`config.mk`:
```
export PLATFORM = ihp-sg13g2
export DESIGN_NAME = local_var_ctrl
export DESIGN_NICKNAME = d
export VERILOG_FILES = /design/src/rtl/local_var_ctrl.sv
export SDC_FILE = /design/constraint.sdc
export NUM_CORES = 1
export LEC_CHECK = 0
export BUFFER_PORTS_ARGS = -buffer_cell sg13g2_buf_2
export CAP_MARGIN = 0
export CORE_MARGIN = 25
export CORE_UTILIZATION = 30
export CTS_CLUSTER_SIZE = 4
export DETAILED_ROUTE_END_ITERATION = 10
export PLACE_DENSITY_LB_ADDON = 0.25
export SYNTH_ARGS = -nofsm -noshare
export SYNTH_HDL_FRONTEND = slang
export SYNTH_SLANG_ARGS = --single-unit
export TNS_END_PERCENT = 100
```
`constraint.sdc`:
```
create_clock -name clk -period 2.15 [get_ports clk]
set_input_delay 0.215 -clock clk [delete_from_list [all_inputs] [get_ports clk]]
set_output_delay 0.215 -clock clk [all_outputs]
set_load 0.1 [all_outputs]
```
`src/rtl/local_var_ctrl.sv`:
```
// Local-variable sequencer: runs get/set/tee/frame_enter between the operand stack
// and the single-port variable memory, bounds-checking every access against the frame.
module local_var_ctrl #(
  parameter int unsigned ADDR_WIDTH = 10,
  parameter int unsigned DATA_WIDTH = 32,
  parameter int unsigned DEPTH      = 1024,
  parameter int unsigned IDX_WIDTH  = 8
) (
  input  logic                  clk,
  input  logic                  rst_n,
  input  logic                  cmd_valid,
  output logic                  cmd_ready,
  input  logic [1:0]            cmd_op,
  input  logic [IDX_WIDTH-1:0]  cmd_idx,
  input  logic [ADDR_WIDTH-1:0] cmd_base,
  input  logic                  pop_valid,
  input  logic [DATA_WIDTH-1:0] pop_data,
  output logic                  pop_ready,
  output logic                  push_valid,
  output logic [DATA_WIDTH-1:0] push_data,
  input  logic                  push_ready,
  output logic [ADDR_WIDTH-1:0] mem_addr,
  output logic                  mem_we,
  output logic [DATA_WIDTH-1:0] mem_wr_data,
  input  logic [DATA_WIDTH-1:0] mem_rd_data,
  output logic                  err_oob
);

  localparam int unsigned SUM_W = ADDR_WIDTH + 1;

  typedef enum logic [1:0] {OP_GET, OP_SET, OP_TEE, OP_ENTER} op_t;
  typedef enum logic [2:0] {IDLE, RD, PUSH, POP, WR} state_t;

  state_t                state_q, state_d;
  op_t                   op_q, op_d;
  logic [ADDR_WIDTH-1:0] addr_q, addr_d;
  logic [DATA_WIDTH-1:0] data_q, data_d;
  logic [ADDR_WIDTH-1:0] frame_base_q, frame_base_d;
  logic [IDX_WIDTH-1:0]  frame_len_q, frame_len_d;

  logic                  cmd_ready_d, pop_ready_d, push_valid_d, mem_we_d, err_oob_d;
  logic [DATA_WIDTH-1:0] push_data_d, mem_wr_data_d;
  logic [ADDR_WIDTH-1:0] mem_addr_d;

  logic                  accept;
  logic [ADDR_WIDTH-1:0] idx_addr;
  logic [SUM_W-1:0]      frame_end;
  logic                  frame_fits;
  logic                  idx_in_frame;

  assign accept       = cmd_valid && cmd_ready;
  assign idx_addr     = frame_base_q + ADDR_WIDTH'(cmd_idx);
  // Frame end computed one bit wider so a base near the top cannot wrap past DEPTH.
  assign frame_end    = SUM_W'(cmd_base) + SUM_W'(cmd_idx);
  assign frame_fits   = frame_end <= SUM_W'(DEPTH);
  assign idx_in_frame = cmd_idx < frame_len_q;

  // State, datapath and registered outputs.
  always_ff @(posedge clk or negedge rst_n) begin
    if (!rst_n) begin
      state_q      <= IDLE;
      op_q         <= OP_GET;
      addr_q       <= '0;
      data_q       <= '0;
      frame_base_q <= '0;
      frame_len_q  <= '0;
      cmd_ready    <= 1'b0;
      pop_ready    <= 1'b0;
      push_valid   <= 1'b0;
      push_data    <= '0;
      mem_addr     <= '0;
      mem_we       <= 1'b0;
      mem_wr_data  <= '0;
      err_oob      <= 1'b0;
    end else begin
      state_q      <= state_d;
      op_q         <= op_d;
      addr_q       <= addr_d;
      data_q       <= data_d;
      frame_base_q <= frame_base_d;
      frame_len_q  <= frame_len_d;
      cmd_ready    <= cmd_ready_d;
      pop_ready    <= pop_ready_d;
      push_valid   <= push_valid_d;
      push_data    <= push_data_d;
      mem_addr     <= mem_addr_d;
      mem_we       <= mem_we_d;
      mem_wr_data  <= mem_wr_data_d;
      err_oob      <= err_oob_d;
    end
  end

  // Next-state and next-output logic; outputs are computed for the state being entered.
  always_comb begin
    state_d       = state_q;
    op_d          = op_q;
    addr_d        = addr_q;
    data_d        = data_q;
    frame_base_d  = frame_base_q;
    frame_len_d   = frame_len_q;
    cmd_ready_d   = 1'b0;
    pop_ready_d   = 1'b0;
    push_valid_d  = 1'b0;
    push_data_d   = '0;
    mem_addr_d    = '0;
    mem_we_d      = 1'b0;
    mem_wr_data_d = '0;
    err_oob_d     = 1'b0;

    case (state_q)
      IDLE: begin
        if (accept) begin
          op_d   = op_t'(cmd_op);
          addr_d = idx_addr;
          if (op_t'(cmd_op) == OP_ENTER) begin
            if (frame_fits) begin
              frame_base_d = cmd_base;
              frame_len_d  = cmd_idx;
            end else begin
              err_oob_d = 1'b1;
            end
          end else if (!idx_in_frame) begin
            err_oob_d = 1'b1;
          end else if (op_t'(cmd_op) == OP_GET) begin
            state_d    = RD;
            mem_addr_d = idx_addr;
          end else begin
            state_d     = POP;
            pop_ready_d = 1'b1;
          end
        end else begin
          cmd_ready_d = 1'b1;
        end
      end
      RD: begin
        state_d      = PUSH;
        push_valid_d = 1'b1;
        push_data_d  = mem_rd_data;
      end
      PUSH: begin
        if (push_ready) begin
          state_d     = IDLE;
          cmd_ready_d = 1'b1;
        end else begin
          push_valid_d = 1'b1;
          push_data_d  = push_data;
        end
      end
      POP: begin
        if (pop_valid) begin
          state_d       = WR;
          data_d        = pop_data;
          mem_we_d      = 1'b1;
          mem_addr_d    = addr_q;
          mem_wr_data_d = pop_data;
        end else begin
          pop_ready_d = 1'b1;
        end
      end
      WR: begin
        if (op_q == OP_TEE) begin
          state_d      = PUSH;
          push_valid_d = 1'b1;
          push_data_d  = data_q;
        end else begin
          state_d     = IDLE;
          cmd_ready_d = 1'b1;
        end
      end
      default: begin
        state_d = IDLE;
      end
    endcase
  end

endmodule

```
==> results of run 1 <==
## metal layers
layer	up-vias	global-route usage	part of all wire
Metal4	0	0	0.0063
Metal1	2672	-	-
Metal3	22	0.0996	0.50
Metal5	-	0	0
Metal2	2190	0.123	0.49
## power by group
part / internal, mW / switching (mW)
Combinational: 0.799 / 1.27
Clock: 2.22 / 0.946
Sequential: 4.63 / 0.266
Total: 7.65 / 2.48
## state kept, by name, summed over array words and instances (netlist names)
| name | flops |
|---|---|
| addr_q | 10 |
| cmd_ready | 1 |
| data_q | 32 |
| err_oob | 1 |
| frame_base_q | 10 |
| frame_len_q | 8 |
| mem_addr | 10 |
| mem_we | 1 |
| mem_wr_data | 32 |
| op_q | 2 |
| pop_ready | 1 |
| push_data | 32 |
| push_valid | 1 |
| state_q | 3 |
## final timing paths
check                      startpoint         endpoint  slack, ps  depth (start not counted)
setup / recovery           state_q[1]      mem_addr[0]        310                          9
hold / removal              pop_valid       state_q[2]         40                          2
setup reg to reg           state_q[1]      mem_addr[0]        310                          9
hold reg to reg             data_q[2]     push_data[2]        270                          2
max in group asynchronous       rst_n  frame_base_q[4]       1380                          4
min in group asynchronous       rst_n          op_q[1]        210                          2
## area by class of cell
class / count / area [µm²] / area share
inverter: 27 / 147 / 0.00952
timing repair buffer: 266 / 2550 / 0.165
clock inverter: 16 / 87.1 / 0.00564
multi-input combinational: 372 / 4100 / 0.265
clock buffer: 49 / 1500 / 0.0974
sequential: 144 / 7050 / 0.457
## kinds of logic after synthesis
kind of cell	share of synthesized area
and+or+nand+nor	0.140
muxes	0.0969
xor gates and xnor gates	0.0296
buffers and inverters	0.0515
DFF	0.600
AOI/OAI and AO/OA	0.0821
## cells in the mapped netlist, drive strengths merged (10+ instances only)
master / number / area, µm²
and2: 41 / 372
nand2: 79 / 573
nor3: 13 / 118
dfrbpq: 144 / 7050
buf: 38 / 459
inv: 27 / 147
mux2: 62 / 1140
a21oi: 14 / 127
nor2: 18 / 134
xnor2: 14 / 203
o21ai: 22 / 200
xor2: 10 / 145
a22oi: 44 / 477
nand3: 12 / 109
## worst max-delay path, stage by stage (launching register included)
cell	delay, ps
dfrbpq_1	220
nand3b_1	210
nor2b_1	320
nand3_1	140
nor3_1	100
nor3_1	90
nor3_1	320
buf_1	200
a22oi_1	80
inv_1	30
## timing repair
action,4_1_cts,5_1_grt
hold endpoints to repair,32,0
setup endpoints to repair,0,0
hold buffers,32,0
gates resized for setup,0,0
## layout by cell type, fill, tap and decap left out, types with 12 or more instances in the layout
| cell | n |
|---|---|
| buf_8 | 34 |
| nor3_1 | 13 |
| buf_1 | 61 |
| a22oi_1 | 44 |
| buf_2 | 172 |
| o21ai_1 | 22 |
| mux2_1 | 54 |
| buf_16 | 16 |
| xnor2_1 | 14 |
| inv_1 | 43 |
| and2_1 | 41 |
| a21oi_1 | 14 |
| nor2_1 | 17 |
| nand2_1 | 79 |
| dlygate4sd3_1 | 32 |
| nand3_1 | 12 |
| dfrbpq_1 | 144 |
==> reports/summary.md, run 1 <==
* buf_8 — root cell of the clock tree
* 0 — final hold violations
* built — TritonCTS clock tree
* reg2reg — critical path type
* 0.267 — fraction of layout cells with a size suffix above 1
* 1 — max-fanout violation count
* 32 — number of distinct library cells after synthesis
* 0 — Setup Viol. Count Final
* 656 nW/µm² — total power density per cell area
* 0 — remaining antenna violation count after routing
* 168 — IO Count
* 0 ps — total negative setup slack
* 31.3% — area growth from synthesis to final layout
* 0.406 — Final Core Density
* 30 ps — Worst-path clk slew
* 370 ps — later-pin clock latency in the skew report
* 38,000 µm² — core region area
* 2400 ps — Crit path required time
* 8 — Worst Path Max Fanout
* 0 — # diodes
* 0.587 — global placer's final weighted congestion
* 1 — number of synthesis warnings
* 248 µm — height of the die
* 1840 ps — time the worst path needs with I/O delays and setup
* 12,700 µm — Metal2 routed wirelength after detailed routing
* 308 ps — post-route setup slack
* 0.0553 — Global Route Usage Sum
* flop — Critical Path Sink Type
* 4 — number of detailed-routing iterations run before antenna repair
* 5 — H-tree depth reported by CTS
* dfrbpq_1 — most frequently used flop master after synthesis
* 1530 nW — Leak Pwr
* 183 — detailed router's first-iteration violation count
* 4,884 — via count of the routed design
* finished with violations — run status
* 5,332 — vias in the first global route
* 0.857 — crit share post-route
* 0 — number of buffers inserted to repair setup after CTS
* 25,800 µm — Post-Route WL
* 874 — count of placed standard cells in the final layout, fillers left out
* 144 — synthesized flop and latch total
* 38.9 ps — Worst Hold Margin
* 11,800 µm² — netlist area before placement
* 20.2 µm² — Mapped Avg Cell Area
* 13,300 µm² — total cell area at the placement stage
* 581 — synthesized instance count
* 15,400 µm² — summed area of non-filler cells in the final layout
* 0.309 — Initial Util
* 949 — number of nets in the finished design
* 0 — number of antenna violations at the first check in global routing
* 20,200 µm — detailed-placement wirelength estimate
* 469 ps — Least-Margin Pin Slew
* 670 — Net Count, Synth
* 144 — # clock sinks
* 777 — Placed Cells
* 38,700 µm — global-route wire length before repair
* 10.1 mW — PnR Total Power
* no — unrepaired setup endpoints after global routing
* 8.24 mV — largest vdd supply drop
* 5.59 — Via density
* 543 MHz — timing-limited maximum frequency
* 0.600 — part of the Yosys area used for sequential elements
* 3 — buffer levels on the longest clock path
* 184 ps — Post-Place Worst Slack
* flop — element type at the critical path start
* in2reg — min-delay worst type
* 2,280 — fillers
* 13,000 µm — wire length on Metal3
* 0.813 — worst max-slew margin expressed relative to the limit
* 0 — drt drc
* 0 — number of pins exceeding their max-slew limit in the final report
* 0 — max capacitance violation total
* 29.5 µm — average wire per cell in the routed design
* 167 — IO buf count
* 162 µm — Detail Route Metal4 WL
* 61,500 µm² — Die Outline Area
* 0 — total congestion overflow after global routing
* 17 — maximum number of pins on one net before global-route repair
* 7.02 ps — final clock skew
* 248 µm — x dimension of the die
* 51 — count of standard-cell rows
* fanout limit — failing checks
* 49 — CTS Buf Count
* 2090 ps — data arrival time of the critical path
* 0 — well-tap cell count
No activity file was read; power rests on OpenSTA's default activity.
==> run 2, diff against run 1 <==
==> constraint.sdc (replaced) <==
create_clock -name clk -period 2.15 [get_ports clk]
set_input_delay 0.645 -clock clk [delete_from_list [all_inputs] [get_ports clk]]
set_output_delay 0.645 -clock clk [all_outputs]
set_load 0.1 [all_outputs]
==> run 2 against run 1 <==
Effect of this change:
- the run still ends with fanout limit unresolved
- cell count fell by 1.0%
- critical path depth grew 2
- design area is 1.9% lower
- combinational power is essentially flat
- worst hold slack better by 230 ps
- via count down 1.1%
- highest routed layer unchanged
==> reports/summary.md, run 2 (synthesis gave the netlist of run 1 again) <==
* flop — Critical Path Sink Type
* 3 — CP bufs+invs, +1
* 0 — number of antenna violations at the first check in global routing, unchanged
* 5 — H-tree depth reported by CTS, unchanged
* 12,900 µm — wire length on Metal3, -0.40%
* 0.0551 — Global Route Usage Sum, -0.000202
* 0.860 — worst max-slew margin expressed relative to the limit, +0.0467
* 9.40 mV — largest vdd supply drop, +14%
* 0 — total congestion overflow after global routing, unchanged
* 0 — max capacitance violation total, unchanged
* 49 — CTS Buf Count, unchanged
* 545 MHz — timing-limited maximum frequency, +0.31%
* 0 — well-tap cell count, unchanged
* 0.854 — crit share post-route, -0.00266
* 4,830 — via count of the routed design, -1.1%
* 0 — post-cts repair resize count, unchanged
* fanout limit — failing checks
* built — TritonCTS clock tree
* 167 — IO buf count, unchanged
* 0 — number of buffers inserted to repair setup after CTS, unchanged
* data_q: 32 flops, mem_wr_data: 32 flops, push_data: 32 flops — largest registers
* buf_2, dfrbpq_1, nand2_1 — commonest cells after routing, fill and taps aside
* in2reg — critical path type
* 168 — IO Count, unchanged
* 0 — number of buffers inserted for hold repair after clock tree synthesis, -100%
* buf_2 — most common library cell in the layout ignoring fill and taps
* Metal4 — highest metal layer with signal wires
* 2080 ps — data arrival time of the critical path, about the same
* 61,500 µm² — Die Outline Area, unchanged
* 0 — # diodes, unchanged
* 0.282 — fraction of layout cells with a size suffix above 1, +0.0155
* 352 ps — Least-Margin Pin Slew, -117 ps
* 0 — number of pins exceeding their max-slew limit in the final report, unchanged
* 17 — maximum number of pins on one net before global-route repair, unchanged
* 30 ps — Worst-path clk slew, about the same
* buf_2 -> a22oi_1 -> o21ai_1 -> a221oi_1 -> buf_2 -> nor3_1 -> o21ai_1 -> a221oi_1 -> nand3b_1 -> buf_4 -> mux2_2 — crit path cell chain
* 800 — Placed Cells, +3.0%
* 1840 ps — time the worst path needs with I/O delays and setup, -5.72 ps
* 0 — final hold violations, unchanged
* compound AO/OA/AOI/OAI gates — kind of cell adding the most delay to the critical path
* 1 — max-fanout violation count, unchanged
* 5,398 — vias in the first global route, +1.2%
* 248 µm — x dimension of the die, unchanged
* 38,100 µm — global-route wire length before repair, -1.4%
* primary input — element type at the critical path start
* a221oi_1 — standard cell with the maximum stage delay on the critical path
* 144 — # clock sinks, unchanged
* 670 nW/µm² — total power density per cell area, +2.2%
* 4 — number of detailed-routing iterations run before antenna repair, unchanged
* 3 — buffer levels on the longest clock path, unchanged
* 10.2 mW — PnR Total Power, +0.24%
* 20,400 µm — detailed-placement wirelength estimate, +0.64%
* 146 — detailed router's first-iteration violation count, -20%
* finished with violations — run status
* 190 ps — delay of the slowest cell on the worst path, -130 ps
* 1530 nW — Leak Pwr, +0.13%
* 0 — remaining antenna violation count after routing, unchanged
* 248 µm — height of the die, unchanged
* 28.9% — area growth from synthesis to final layout
* no — unrepaired setup endpoints after global routing
* 51 — count of standard-cell rows, unchanged
* 865 — count of placed standard cells in the final layout, fillers left out, -1.0%
* 273 ps — Worst Hold Margin, +234 ps
* reg2reg — min-delay worst type
* 8.27 ps — final clock skew, +1.24 ps
* 940 — number of nets in the finished design, -0.95%
* 25,600 µm — Post-Route WL, -0.71%
* 0 ps — total negative setup slack, unchanged
* 2400 ps — Crit path required time, about the same
* 12,600 µm — Metal2 routed wirelength after detailed routing, about the same
* 37 µm — Detail Route Metal4 WL, -77%
* 5.58 — Via density, about the same
* 38,000 µm² — core region area, unchanged
* 8 — Worst Path Max Fanout, unchanged
* buf_8 — root cell of the clock tree
* 29.6 µm — average wire per cell in the routed design, +0.32%
* 0.309 — Initial Util, unchanged
* 0 — drt drc, unchanged
* 0.583 — global placer's final weighted congestion, -0.65%
* 370 ps — later-pin clock latency in the skew report, about the same
* 0 — Setup Viol. Count Final, unchanged
## run 2: cell types whose count changed in the layout (fill, tap and decap cells not counted), sizes merged
cell / before / now
buf: 283 / 306
dlygate4sd3: 32 / 0
## run 2: per-stage QoR
stage / setup slack [ps] / util / cell area (µm²)
6_report: 314 / 0.398 / 15200
3_5_place_dp: -74.9 / 0.357 / 13600
4_1_cts: 312 / 0.398 / 15200
3_3_place_gp: -18.6 / 0.357 / 13600
2_1_floorplan: 95.8 / - / 11800
5_1_grt: 206 / 0.398 / 15200
## run 2: where the power goes
group	internal, mW	switching [mW]	total, mW
combinational	0.807	1.26	2.07
clock	2.23	0.966	3.19
sequential	4.63	0.265	4.89
## run 2: routing by layer
layer	vias up	global-route usage
Metal1	2652	-
Metal2	2164	0.122
Metal3	14	0.100
Metal4	0	0
Metal5	-	0
## run 2: worst paths after layout
kind	startpoint	to	slack [ps]	cells after the start
setup reg to reg	state_q[1]	mem_addr[2]	560	10
setup / recovery	cmd_base[1]	frame_len_q[0]	310	11
hold reg to reg	data_q[31]	push_data[31]	270	2
max in group asynchronous	rst_n	mem_wr_data[17]	1080	4
min in group asynchronous	rst_n	addr_q[5]	680	2
hold / removal	data_q[31]	push_data[31]	270	2
## run 2: tightest hold or removal path: cells and delay by family (launching register included)
| family | cells | cell delay [ps] |
|---|---|---|
| DFF | 1 | 170 |
| and+or+nand+nor | 2 | 70 |
## run 2: layout make-up
type	count	area (µm²)
Fill cell	2345	22900
Sequential cell	144	7050
Multi-Input combinational cell	372	4100
Timing Repair Buffer	257	2260
Clock buffer	49	1500
Inverter	27	147
Clock inverter	16	87.1
==> run 3, diff against run 2 <==
Settings changed: PLACE_DENSITY_LB_ADDON 0.25 to unset.
==> run 3 against run 2 <==
Effect of this change:
- wire length is 0.33% lower
- power is 0.21% lower
- worst hold slack improved by 3.8 ps
- sequential cell count is the same
- non-clock buffer count is the same
- first-iteration DRC count grew 41%
- combinational power about the same
- clock skew fell by 2.5 ps
- critical endpoint is now mem_addr[3]
- the run still ends with fanout limit unresolved
- global-route usage fell by 0.14 points
- via count decreased by 0.31%
- sequential share of layout area grew 0.14 points
- register-to-register slack improved by 50 ps
==> reports/summary.md, run 3 (synthesis gave the netlist of run 1 again) <==
* 0.314 — power share of the clock group, about the same
* 303 ps — Least-Margin Pin Slew, -48.6 ps
* 0 — final hold violations, unchanged
* 206 — detailed router's first-iteration violation count, +41%
* 0 — max capacitance violation total, unchanged
* 865 — count of placed standard cells in the final layout, fillers left out, unchanged
* reg2reg — min-delay worst type
* 1 — max-fanout violation count, unchanged
* 0 — post-cts repair resize count, unchanged
* 28.5% — area growth from synthesis to final layout
* 0.879 — worst max-slew margin expressed relative to the limit, +0.0194
* 17 — maximum number of pins on one net before global-route repair, unchanged
* 0.582 — global placer's final weighted congestion, -0.15%
* a221oi_1 — standard cell with the maximum stage delay on the critical path
* 248 µm — x dimension of the die, unchanged
* 5,103 — vias in the first global route, -5.5%
* data_q: 32 flops, mem_wr_data: 32 flops, push_data: 32 flops — largest registers
* mem_addr[7] — destination of the worst register-to-register timing path
* 12,800 µm — Metal2 routed wirelength after detailed routing, +1.4%
* 0 — # diodes, unchanged
* 1530 nW — Leak Pwr, about the same
* 4 — number of detailed-routing iterations run before antenna repair, unchanged
* flop — Critical Path Sink Type
* 0.273 — fraction of layout cells with a size suffix above 1, -0.00925
* 4,815 — via count of the routed design, -0.31%
* in2reg — critical path type
* 11.0 mV — largest vdd supply drop, +17%
* 167 — IO buf count, unchanged
* 12,500 µm — wire length on Metal3, -3.1%
* 0 — number of pins exceeding their max-slew limit in the final report, unchanged
* 15,100 µm² — summed area of non-filler cells in the final layout, -0.30%
* 2.49 mW — Switching Power, -0.33%
* 5 — H-tree depth reported by CTS, unchanged
* 0.397 — Final Core Density, -0.00119
* state_q[1] — source of the worst register-to-register timing path
* 1840 ps — time the worst path needs with I/O delays and setup, -0.00100 ps
* no — unrepaired setup endpoints after global routing
* -48.6 ps — Post-Place Worst Slack, +26.3 ps
* 940 — number of nets in the finished design, unchanged
* 0 — well-tap cell count, unchanged
* 610 ps — register-to-register setup slack, +50 ps
* 20 ps — Worst-path clk slew, about the same
* 0 — number of buffers inserted for hold repair after clock tree synthesis, unchanged
* 36,900 µm — global-route wire length before repair, -3.3%
* 20,100 µm — detailed-placement wirelength estimate, -1.2%
* 314 ps — post-route setup slack, +0.00100 ps
* 0.484 — sequential fraction of design power, +0.002
* 248 µm — height of the die, unchanged
* 3 — buffer levels on the longest clock path, unchanged
* 49 — CTS Buf Count, unchanged
* 2,350 — fillers, +0.21%
* 220 ps — delay of the slowest cell on the worst path, +30 ps
* fanout limit — failing checks
* 0.245 — Sw Share, -0.000294
* 799 — Placed Cells, -0.13%
* 51 — count of standard-cell rows, unchanged
* 5.57 — Via density, -0.31%
* primary input — element type at the critical path start
* 13,500 µm² — total cell area at the placement stage, -0.39%
* finished with violations — run status
* buf_8 — root cell of the clock tree
* 13 — stages on the worst setup path, +2
* 0 — total congestion overflow after global routing, unchanged
* buf_2 -> buf_1 -> buf_1 -> nor2b_1 -> nand2b_1 -> o21ai_1 -> a221oi_1 -> nor3_1 -> nor3_1 -> nor3_1 -> buf_1 -> a22oi_1 -> inv_1 — crit path cell chain
* buf_2 — most common library cell in the layout ignoring fill and taps
* cmd_idx[1] — crit path from
* 0.854 — crit share post-route, about the same
* mem_addr[3] — crit path to
* 29.5 µm — average wire per cell in the routed design, -0.33%
* 2080 ps — data arrival time of the critical path, about the same
* simple AND/OR/NAND/NOR gates — kind of cell adding the most delay to the critical path
* 38,000 µm² — core region area, unchanged
* 2400 ps — Crit path required time, about the same
* 0.203 — Gate power share, about the same
* 7.65 mW — internal power consumption, -0.18%
* 0 — number of antenna violations at the first check in global routing, unchanged
* 8 — logic depth of the worst register-to-register path, -2
* 0 — number of buffers inserted to repair setup after CTS, unchanged
* 0 — remaining antenna violation count after routing, unchanged
* 61,500 µm² — Die Outline Area, unchanged
* buf_2, dfrbpq_1, buf_1 — commonest cells after routing, fill and taps aside
* 5 — CP bufs+invs, +2
* 370 ps — later-pin clock latency in the skew report, about the same
* 0 — drt drc, unchanged
* 0.0537 — Global Route Usage Sum, -0.00138
* 5.74 ps — final clock skew, -2.53 ps
* 671 nW/µm² — total power density per cell area, about the same
* 25,500 µm — Post-Route WL, -0.33%
* 168 — IO Count, unchanged
* 185 µm — Detail Route Metal4 WL, +400%
* built — TritonCTS clock tree
* 0.309 — Initial Util, unchanged
* 0 ps — total negative setup slack, unchanged
* 0 — Setup Viol. Count Final, unchanged
* 144 — # clock sinks, unchanged
* 7 — Worst Path Max Fanout, -1
* 545 MHz — timing-limited maximum frequency, unchanged
-- run 3: worst min path at each step --
stage	startpoint	endpoint	cells past startpoint
finish	data_q[15]	push_data[15]	2
global route	data_q[2]	push_data[2]	2
CTS	data_q[3]	push_data[3]	2
detailed placement	data_q[8]	push_data[8]	2
global placement	data_q[6]	push_data[6]	2
floorplan	data_q[0]	push_data[0]	2
-- run 3: power groups by stage --
stage	Combinational (mW)	Sequential [mW]	Clock (mW)
after floorplan	0.995	5.46	0
after global placement	2.03	4.93	0
after detailed placement	2.05	4.94	0
after CTS	2.06	4.91	3.22
after global routing	2.21	4.97	3.36
final	2.05	4.90	3.18
-- run 3: worst reg2reg max path: cells and delay by family (launching register included) --
| family | cells | stage delay [ps] |
|---|---|---|
| flip-flops | 1 | 230 |
| AO/OA/AOI/OAI | 1 | 110 |
| buffers and inverters | 1 | 160 |
| AND/OR/NAND/NOR | 6 | 930 |
-- run 3: layer usage --
metal	part of all wire	GRT usage	vias to the layer above
Metal1	-	-	2655
Metal2	0.50	0.122	2124
Metal3	0.49	0.0949	36
Metal4	0.0073	0	0
Metal5	0	0	-
-- run 3: layout make-up --
type	instances	area, µm²	area share
clock inverters	16	87.1	0.00577
repair buffers	257	2220	0.147
multi-input cells	372	4100	0.271
flip-flops and latches	144	7050	0.467
inverters	27	147	0.00973
clock buffers	49	1500	0.0996
-- run 3: metrics by stage --
step	hold WS, ps	total power, mW
2_1_floorplan	260	6.46
3_3_place_gp	267	6.96
3_5_place_dp	270	6.99
4_1_cts	278	10.2
5_1_grt	292	10.5
6_report	277	10.1
